File: src/rtl/program_loader_pkg.sv
// Shared CPU definitions: RAM geometry defaults and the program loader state encoding.
package program_loader_pkg;

    localparam int RAM_BYTES_DEF = 16;
    localparam int ADDR_W_DEF    = 4;

    typedef enum logic [2:0] {
        LD_IDLE     = 3'd0,
        LD_WAIT_STB = 3'd1,
        LD_WRITE    = 3'd2,
        LD_ACK      = 3'd3,
        LD_DONE     = 3'd4
    } loader_state_e;

    // States during which the CPU control block must be kept in reset.
    function automatic logic holds_cpu(input loader_state_e s);
        return (s == LD_WAIT_STB) || (s == LD_WRITE) || (s == LD_ACK);
    endfunction

endpackage

File: src/rtl/program_loader_sync_edge.sv
// Multi-flop synchronizer for an asynchronous pin with a registered rising-edge pulse.
module sync_edge #(
    parameter int STAGES = 2
) (
    input  logic clk,
    input  logic clear,
    input  logic d_i,
    output logic sync_o,
    output logic rise_o
);

    logic [STAGES-1:0] stage_q;
    logic              rise_q;

    // The pulse is computed from the value about to enter the last stage, so it
    // is high in exactly the first cycle in which sync_o is high.
    always_ff @(posedge clk) begin
        if (clear) begin
            stage_q <= '0;
            rise_q  <= 1'b0;
        end else begin
            stage_q <= {stage_q[STAGES-2:0], d_i};
            rise_q  <= stage_q[STAGES-2] & ~stage_q[STAGES-1];
        end
    end

    assign sync_o = stage_q[STAGES-1];
    assign rise_o = rise_q;

endmodule

File: src/rtl/program_loader.sv
// Host-driven byte loader for the CPU RAM: strobe handshake, address counter, CPU hold.
module program_loader
    import program_loader_pkg::*;
#(
    parameter int RAM_BYTES   = RAM_BYTES_DEF,
    parameter int ADDR_W      = ADDR_W_DEF,
    parameter int SYNC_STAGES = 2
) (
    input  logic              clk,
    input  logic              clear,
    input  logic              load_en,
    input  logic              strobe,
    input  logic [7:0]        data_in,
    output logic [ADDR_W-1:0] ram_addr,
    output logic [7:0]        ram_data,
    output logic              ram_we,
    output logic              ack,
    output logic              cpu_hold,
    output logic              done
);

    localparam logic [ADDR_W-1:0] LAST_ADDR = ADDR_W'(RAM_BYTES - 1);

    loader_state_e     state_q, state_d;
    logic [ADDR_W-1:0] addr_q, addr_d;
    logic [7:0]        data_q, data_d;
    logic              we_q, we_d;
    logic              ack_q, ack_d;
    logic              hold_q, hold_d;
    logic              done_q, done_d;

    logic stb_sync, stb_rise;
    logic len_sync;
    logic load_en_rise_unused;

    sync_edge #(.STAGES(SYNC_STAGES)) u_sync_strobe (
        .clk    (clk),
        .clear  (clear),
        .d_i    (strobe),
        .sync_o (stb_sync),
        .rise_o (stb_rise)
    );

    sync_edge #(.STAGES(SYNC_STAGES)) u_sync_load_en (
        .clk    (clk),
        .clear  (clear),
        .d_i    (load_en),
        .sync_o (len_sync),
        .rise_o (load_en_rise_unused)
    );

    always_ff @(posedge clk) begin
        if (clear) begin
            state_q <= LD_IDLE;
            addr_q  <= '0;
            data_q  <= '0;
            we_q    <= 1'b0;
            ack_q   <= 1'b0;
            hold_q  <= 1'b0;
            done_q  <= 1'b0;
        end else begin
            state_q <= state_d;
            addr_q  <= addr_d;
            data_q  <= data_d;
            we_q    <= we_d;
            ack_q   <= ack_d;
            hold_q  <= hold_d;
            done_q  <= done_d;
        end
    end

    // Losing load_en takes priority over any strobe seen in the same cycle.
    always_comb begin
        state_d = state_q;
        addr_d  = addr_q;
        data_d  = data_q;
        unique case (state_q)
            LD_IDLE: begin
                if (len_sync) state_d = LD_WAIT_STB;
            end
            LD_WAIT_STB: begin
                if (!len_sync) begin
                    state_d = LD_IDLE;
                end else if (stb_rise) begin
                    data_d  = data_in;
                    state_d = LD_WRITE;
                end
            end
            LD_WRITE: begin
                state_d = len_sync ? LD_ACK : LD_IDLE;
            end
            LD_ACK: begin
                if (!len_sync) begin
                    state_d = LD_IDLE;
                end else if (!stb_sync) begin
                    if (addr_q == LAST_ADDR) begin
                        state_d = LD_DONE;
                    end else begin
                        addr_d  = addr_q + ADDR_W'(1);
                        state_d = LD_WAIT_STB;
                    end
                end
            end
            LD_DONE: begin
                if (!len_sync) state_d = LD_IDLE;
            end
            default: state_d = LD_IDLE;
        endcase
        if (state_d == LD_IDLE) addr_d = '0;
    end

    // Handshake outputs track the next state; cpu_hold deliberately lags one cycle.
    always_comb begin
        we_d   = (state_d == LD_WRITE);
        ack_d  = (state_d == LD_ACK);
        done_d = (state_d == LD_DONE);
        hold_d = holds_cpu(state_q);
    end

    assign ram_addr = addr_q;
    assign ram_data = data_q;
    assign ram_we   = we_q;
    assign ack      = ack_q;
    assign cpu_hold = hold_q;
    assign done     = done_q;

endmodule

File: config.mk
export PLATFORM = ihp-sg13g2
export DESIGN_NAME = program_loader
export DESIGN_NICKNAME = d
export VERILOG_FILES = /design/src/rtl/program_loader_pkg.sv /design/src/rtl/program_loader_sync_edge.sv /design/src/rtl/program_loader.sv
export SDC_FILE = /design/constraint.sdc
export NUM_CORES = 1
export LEC_CHECK = 0
export BUFFER_PORTS_ARGS = -buffer_cell sg13g2_buf_2
export CAP_MARGIN = 20
export CORE_UTILIZATION = 46
export CTS_CLUSTER_DIAMETER = 200
export DETAILED_ROUTE_END_ITERATION = 8
export PLACE_DENSITY = 0.8
export SYNTH_ARGS = -nofsm -noshare
export SYNTH_HDL_FRONTEND = slang
export SYNTH_SLANG_ARGS = --single-unit
File: constraint.sdc
create_clock -name clk -period 0.83 [get_ports clk]
set_clock_uncertainty 0.05 [all_clocks]
set_input_delay 0.083 -clock clk [delete_from_list [all_inputs] [get_ports clk]]
set_output_delay 0.083 -clock clk [all_outputs]
set_load 0.005 [all_outputs]
# Word level (Yosys, flattened, before mapping)
# Cells that the tools add are included.
# totals
output_inout_bits	16
word_cells	38
register_bits	24
# op_classes
n_eq_ne	8
n_bitwise	3
n_reduce_logical	7
n_addsub	1
n_mux	9
# ops
operator	count
3-bit two-way mux	7
3-bit case mux with 5 select lines	1
3-bit by 2-bit equality test with 1-bit output (second input constant)	4
3-bit equality test (second input constant)	2
3-bit zero test	2
4-bit by 1-bit adder with 4-bit output (second input constant)	1
4-bit equality test (second input constant)	1
4-bit AND reduction	1
3-bit by 1-bit equality test with 1-bit output (second input constant)	1
3-bit AND reduction	1
1-bit logical OR	2
2-bit two-way mux	1
1-bit inverter	2
2-bit OR reduction	1
1-bit AND	1

# Depth between registers and ports, before layout
# Gate-level depths: netlist of run 1.
# depth
word_depth	7
depth_mapped	5
mapped_depth_nobuf	4

# Hierarchy
# From an unflattened synthesis of run 1, not the netlist that was laid out.
# hier_totals
hier_cells	99
area_unflattened_um2	1845.2
# by_module_without_submodules
mod	seq_area_each_um2	n_inst	area_each_um2	cells_per_inst
program_loader	881.8	1	1475.1	85
sync_edge	147.0	2	185.1	7

# Least setup slack after synthesis of run 1
# No wires, ideal clock.
# synth_timing
path_type	register -> register
from	register u_sync_load_en.stage_q[1]
to	register addr_q[2], in the netlist ram_addr[2]
arrival_time_ns	0.708
path_stages_with_launch	6
required_time_ns	0.658
setup_ns	0.122
setup_slack_ns	-0.050
path_cell_list	dfrbpq_1 > nor2b_2 > and3_1 > buf_8 > and4_1 > nor3_1
# synth_between
elab_chain_len	4
word_cells_on_any_way	9
classes_between	6 x mux; 3 x reduce/logical
# synth_lines
item	line	rtl
start, declared	program_loader_sync_edge.sv:12	logic [STAGES-1:0] stage_q;
start signal, assigned	program_loader_sync_edge.sv:22	stage_q <= {stage_q[STAGES-2:0], d_i};
3-bit two-way mux, or another cell as far along	program_loader.sv:105	if (!len_sync) state_d = LD_IDLE;
3-bit case mux with 5 select lines	program_loader.sv:77	unique case (state_q)
3-bit zero test	program_loader.sv:109	if (state_d == LD_IDLE) addr_d = '0;
2-bit OR reduction (no line)	--	
end signal, assigned	program_loader.sv:63	addr_q <= addr_d;
end, declared	program_loader.sv:25	logic [ADDR_W-1:0] addr_q, addr_d;
# Parallel ways exist; a longest one is shown, timed or not.
# A chain may end at the register's enable or synchronous reset.

# Final worst setup path of run 1
# layout_timing
from	register u_sync_load_en.stage_q[1]
to	register done_q, in the netlist done
# layout_between
elab_chain_len	3
word_cells_on_any_way	7
classes_between	1 x eq/ne; 6 x mux
# layout_lines
item	line	rtl
3-bit two-way mux, or another cell as far along	program_loader.sv:105	
3-bit case mux with 5 select lines *	program_loader.sv:77	
3-bit equality test *	program_loader.sv:116	done_d = (state_d == LD_DONE);
end signal, assigned	program_loader.sv:68	done_q <= done_d;
end, declared	program_loader.sv:30	logic done_q, done_d;
# Every way passes the cells marked *; elsewhere a longest branch is shown, timed or not.

==> results of run 1 <==
-- through the flow --
stage,area [um^2],setup slack (ps),setup TNS [ps]
final,2660,-99.3,-900
after global placement,2300,-33.5,-105
after global routing,2660,-170,-1740
after floorplan,1970,-13.9,-14.6
after detailed placement,2300,-118,-573
after CTS,2550,-128,-682
-- metal layers --
layer,wire [um],global-route usage,share of wire
Metal2,2050,0.156,0.58
Metal3,1330,0.0723,0.38
Metal4,158,0.00157,0.045
Metal5,0,0,0
-- placed cells by master, fill, tap and decap left out, drive strengths merged, types with 3 or more instances in the layout --
cell / count
a21oi: 13
and3: 3
buf: 52
dfrbpq: 23
dlygate4sd3: 10
nand2: 20
nand2b: 3
nand3: 4
nor2: 6
nor2b: 7
nor3: 4
tiehi: 23
-- layout make-up --
| type | instances | area, um^2 | area share |
|---|---|---|---|
| Multi-Input combinational cell | 69 | 689 | 0.259 |
| Tie cell | 23 | 167 | 0.0628 |
| Clock inverter | 1 | 5.44 | 0.00205 |
| Clock buffer | 6 | 52.6 | 0.0198 |
| Timing Repair Buffer | 56 | 608 | 0.229 |
| Inverter | 1 | 5.44 | 0.00205 |
| Sequential cell | 23 | 1130 | 0.426 |
-- worst max-delay path: stages (launching register included) --
cell	delay, ps
dfrbpq_2	200
nor2b_2	120
and3_1	160
buf_8	90
nand3_1	100
a21oi_2	90
-- how the worst max path moves through the flow --
stage,to,slack [ps],depth (start not counted)
6_report,done,-100,5
5_1_grt,done,-170,5
4_1_cts,done,-130,5
3_5_place_dp,done,-120,5
3_3_place_gp,done,-30,5
2_1_floorplan,ram_addr[2],-10,5
-- power by group through the flow --
stage | Sequential (uW) | Clock (uW) | Combinational (uW)
after floorplan | 1530 | 0 | 30.9
after detailed placement | 1530 | 0 | 57.7
after global routing | 1500 | 415 | 103
after global placement | 1530 | 0 | 56.8
final | 1500 | 356 | 94.0
after CTS | 1500 | 375 | 74.8
-- cells by family (layout without fill, tap and decap cells) --
| family | Yosys count | after routing |
|---|---|---|
| buffers and inverters | 5 | 64 |
| flip-flops | 23 | 23 |
| AND/OR/NAND/NOR | 54 | 54 |
| other | 1 | 23 |
| AO/OA/AOI/OAI | 15 | 15 |
-- state kept, by name, indices dropped and copies added, names as in the netlist --
signal                  flops
state_q                     2
u_sync_strobe.rise_o        1
cpu_hold                    1
done                        1
ack                         1
u_sync_load_en.stage_q      2
ram_we                      1
ram_addr                    4
ram_data                    8
u_sync_strobe.stage_q       2
-- repair_timing --
item / in CTS / in global routing
setup buffers: 5 / 2
pin swaps: 24 / 5
endpoints found under the setup margin: 14 / 16
resized for setup: 14 / 4
hold buffers: 5 / 5
hold endpoints to repair: 7 / 4
==> results by group, run 1 <==
Synthesis
  – Largest family of logic cells by synthesized area: simple AND/OR/NAND/NOR gates
  – XOR/XNOR Fraction of Synth Area: 0
  – Ranking of synthesized cells by area: dfrbpq_1, nand2_1, a21oi_1
  – Post-synth top area share: 0.624
  – Post-synthesis cell count: 98
  – Simple-Gate Fraction of Synth Area: 0.264
  – Post-synth top cells: dfrbpq_1, nand2_1, a21oi_1
  – Post-synthesis mux area share: 0
  – Cell Area, Synth: 1810 um^2
  – Yosys warns: 1
  – Post-synthesis sequential area ratio: 0.624
  – Top_reg_cell synth: dfrbpq_1
  – Count leader, synth: dfrbpq_1
  – Leading area contributor after synthesis: dfrbpq_1
  – Synth cell types: 22
  – Number of synthesized register bits: 23
  – Synth Area per Inst: 18.4 um^2
  – Compound-cell area share of the yosys netlist: 0.0763

Place
  – Port Buffers: 27
  – GP Congestion: 0.517
  – Detail Placement HPWL: 2.63 mm
  – Placed Instances: 158

Layout
  – Non-Filler Instances: 179
  – Ratio of cells with drive above 1 in the final layout: 0.341
  – Filler Cell Count: 182
  – Final nets: 191
  – Area delta synth->final: 47.2%
  – Final core occ: 0.705
  – Antenna diodes: 0

Clocking
  – Clock Path Buffers: 2
  – Clock Sinks: 23
  – Num CTS Buffers: 5
  – Reg clk slew, reported paths: 60 ps
  – TritonCTS clock tree: built
  – H-tree levels: 2
  – Clk root buf: buf_2
  – Clock Latency Late Sink: 200 ps

Floorplan
  – Initial Util: 0.479
  – Core Region: 3770 um^2
  – Die Wd: 97.7 um
  – Row count: 16
  – N_taps: 0
  – Die Span Y: 97.7 um
  – Die area: 9540 um^2
  – IO Pins: 28

Outcome
  – Outcome: finished, violations left
  – Failing checks: negative setup slack

Drt
  – First-pass DRT Iterations: 4
  – Iter 0 DRT Violations: 69
  – DRC viols: 0
  – Antenna viol nets, final: 0
  – DR WL/cell: 19.8 um
  – Routed WL: 3.54 mm
  – Vias: 889
  – DR vias/cell: 4.97

GRT
  – GR Overflow Total: 0
  – Total GRT Usage: 0.0545
  – Initial antenna violation count: 0
  – First-pass GRT wire length: 5.45 mm
  – Vias in the first global route: 865
  – Largest net degree at the start of global routing: 9

Critical path
  – Startpoint types: flop
  – RR Endpoint: done
  – Critical Path Fanout Max: 8
  – Worst Setup SP: u_sync_load_en.stage_q[1]
  – Critical Path Sink Type: flop
  – CP arrival: 950 ps
  – Worst R2R Path Depth: 5
  – Type of the worst setup path: flop to flop
  – Setup slack, reg-to-reg: -100 ps
  – CP required: 850 ps
  – Worst R2R Start: u_sync_load_en.stage_q[1]

Pwr
  – Combinational share of power: 0.048
  – Cell Pwr Density: 735 nW/um^2
  – IR drop worst, VDD: 5600 uV
  – Psw: 261 uW
  – Cell Int Power: 1690 uW
  – Design Power: 1950 uW
  – Clock power share: 0.182
  – Sequential power share: 0.770
  – Switch share: 0.134
  – Leakage: 0.0853 uW

Timing
  – Final Setup Violations: 15
  – Max-fanout violation count: 0
  – Slew HR: 0.919
  – PnR worst setup slack: -99.3 ps
  – Hold Fails Final Rpt: 0
  – Max-slew violation total from the final report: 0
  – Hold WS: 34.7 ps
  – Final worst path period need: 929 ps
  – RSZ-0062 raised after global routing: yes
  – Final period util: 1.12
  – Worst-Margin Slew: 204 ps
  – F_max: 1.08 GHz

Hold path
  – Worst hold path type: input pin to flop
  – Hold Path Sink: ram_data[4]
  – Hold_sp: data_in[4]
  – Hold Crit Depth: 3

Flow run
  – Max-cap violations: 0
Power figures use the tool's default switching activity.
==> run 2, diff against run 1 <==
==> constraint.sdc (replaced) <==
create_clock -name clk -period 0.83 [get_ports clk]
set_clock_uncertainty 0.05 [all_clocks]
set_input_delay 0.2075 -clock clk [delete_from_list [all_inputs] [get_ports clk]]
set_output_delay 0.2075 -clock clk [all_outputs]
set_load 0.005 [all_outputs]
==> results by group, run 2 (synthesis gave the netlist of run 1 again) <==
Outcome
  – Outcome: finished, violations left
  – Failing checks: negative setup slack

GRT
  – Initial antenna violation count: 0 (unchanged)
  – Total GRT Usage: 0.0527 (-0.00179)
  – GR Overflow Total: 0 (unchanged)
  – Top Usage Layer GRT: Metal2
  – GRT Metal4 Usage: 0.00105 (-0.000524)
  – GR Metal3 Demand/Resource: 0.0692 (-0.00311)
  – First-pass GRT wire length: 5.21 mm (-4.4%)
  – Vias in the first global route: 848 (-2.0%)
  – Largest net degree at the start of global routing: 9 (unchanged)
  – Metal2 GRT Util: 0.152 (-0.00367)

Timing
  – Final worst path period need: 917 ps (-12.0 ps)
  – PnR worst setup slack: -87.4 ps (+12.0 ps)
  – Max-slew violation total from the final report: 0 (unchanged)
  – Slew HR: 0.916 (-0.00311)
  – Final Setup Violations: 15 (unchanged)
  – Worst-Margin Slew: 211 ps (+7.80 ps)
  – F_max: 1.09 GHz (+1.3%)
  – Max-fanout violation count: 0 (unchanged)
  – Hold Fails Final Rpt: 0 (unchanged)
  – RSZ-0062 raised after global routing: yes
  – Final period util: 1.11 (-0.0144)

Floorplan
  – Core Region: 3770 um^2 (unchanged)
  – Die Span Y: 97.7 um (unchanged)
  – Die area: 9540 um^2 (unchanged)
  – Row count: 16 (unchanged)
  – N_taps: 0 (unchanged)
  – Initial Util: 0.479 (unchanged)
  – IO Pins: 28 (unchanged)
  – Die Wd: 97.7 um (unchanged)

Critical path
  – RR Endpoint: ram_data[3]
  – CP required: 870 ps (+20 ps)
  – Termination of the worst setup path: ram_data[3]
  – Worst R2R Path Depth: 6 (+1)
  – CP arrival: 950 ps (about the same)
  – Setup slack, reg-to-reg: -90 ps (about the same)
  – Critical Path Sink Type: flop
  – Critical Path Fanout Max: 8 (unchanged)
  – Worst Setup SP: u_sync_load_en.stage_q[1]
  – Worst R2R Start: u_sync_load_en.stage_q[1]
  – Startpoint types: flop
  – Type of the worst setup path: flop to flop

Layout
  – Commonest non-fill, non-tap cell in the layout: buf_2
  – Antenna diodes: 0 (unchanged)
  – Area delta synth->final: 42.1%
  – Most frequent cells in the layout: buf_2, tiehi, dfrbpq_1, nand2_2, buf_1
  – Non-Filler Instances: 171 (-4.5%)
  – Final core occ: 0.680 (-0.0245)
  – Final nets: 183 (-4.2%)
  – Ratio of cells with drive above 1 in the final layout: 0.427 (+0.0861)
  – Filler Cell Count: 187 (+2.7%)
  – Largest register FFs: 8 (unchanged)

Pwr
  – Cell Pwr Density: 755 nW/um^2 (+2.7%)
  – Leakage: 0.0902 uW (+5.7%)
  – IR drop worst, VDD: 8510 uV (+52%)

Clocking
  – TritonCTS clock tree: built
  – Reg clk slew, reported paths: 70 ps (about the same)
  – Num CTS Buffers: 5 (unchanged)
  – Hold buffers post-CTS: 0 (-5)
  – H-tree levels: 2 (unchanged)
  – Clock Latency Late Sink: 200 ps (about the same)
  – Clock Path Buffers: 2 (unchanged)
  – Clk root buf: buf_2
  – Clock Sinks: 23 (unchanged)

Drt
  – Routed WL: 3.47 mm (-2.1%)
  – Iter 0 DRT Violations: 75 (+8.7%)
  – Antenna viol nets, final: 0 (unchanged)
  – DRC viols: 0 (unchanged)
  – Vias: 849 (-4.5%)
  – First-pass DRT Iterations: 4 (unchanged)
  – DR vias/cell: 4.96 (about the same)
  – DR WL/cell: 20.3 um (+2.5%)

Place
  – GP Congestion: 0.516 (-0.12%)
  – Placed Instances: 160 (+1.3%)
  – Port Buffers: 27 (unchanged)

Hold path
  – Worst hold path type: input pin to flop
  – Hold_sp: load_en

Flow run
  – Max-cap violations: 0 (unchanged)
-- run 2: cell types whose count changed in the layout (fill, tap and decap cells not counted), sizes merged --
cell / before / now
buf: 52 / 54
dlygate4sd3: 10 / 0
-- run 2: per-layer routing --
| metal | up-vias | routed length (um) |
|---|---|---|
| Metal5 | - | 0 |
| Metal4 | 0 | 118 |
| Metal3 | 23 | 1310 |
| Metal2 | 358 | 2040 |
| Metal1 | 468 | - |
-- run 2: how the worst min path moves through the flow --
stage                                           end  cells after the start
after global routing      u_sync_load_en.stage_q[0]                      2
after detailed placement  u_sync_load_en.stage_q[1]                      1
after floorplan           u_sync_load_en.stage_q[1]                      1
after global placement    u_sync_load_en.stage_q[1]                      1
after CTS                 u_sync_load_en.stage_q[0]                      2
final                     u_sync_load_en.stage_q[0]                      2
-- run 2: per-stage QoR --
step	TNS (ps)	hold WS (ps)	total power, uW	worst slack (ps)	instance area [um^2]
floorplan	-14.6	196	1560	-13.9	1970
global placement	-108	200	1590	-37.1	2310
detailed placement	-295	206	1590	-60.5	2310
CTS	-592	96.1	1940	-64.1	2420
global route	-1900	64.7	2010	-151	2570
finish	-904	101	1940	-87.4	2570
-- run 2: repair_timing --
item,in CTS,in global routing
pin swaps,11,18
setup buffers,2,3
endpoints found under the setup margin,15,18
cloned,0,0
resized for setup,7,26
-- run 2: report_power, final --
| group | internal (uW) | switching, uW |
|---|---|---|
| clock network | 137 | 227 |
| logic | 30.9 | 39.0 |
| registers | 1500 | 3.24 |
-- run 2: worst max-delay path, stage by stage, from the launching register on --
cell      delay (ps)
dfrbpq_2         200
buf_2             80
nand2b_1         110
or2_1            170
buf_8            100
nand2_2           40
a21oi_2           50
-- run 2: layout make-up --
type	instances	area (um^2)	share of cell area
clock buffer	6	52.6	0.0205
clock inverter	1	5.44	0.00212
inverter	1	5.44	0.00212
multi-input combinational	69	728	0.283
sequential	23	1140	0.442
tie	23	167	0.0650
timing repair buffer	48	474	0.184
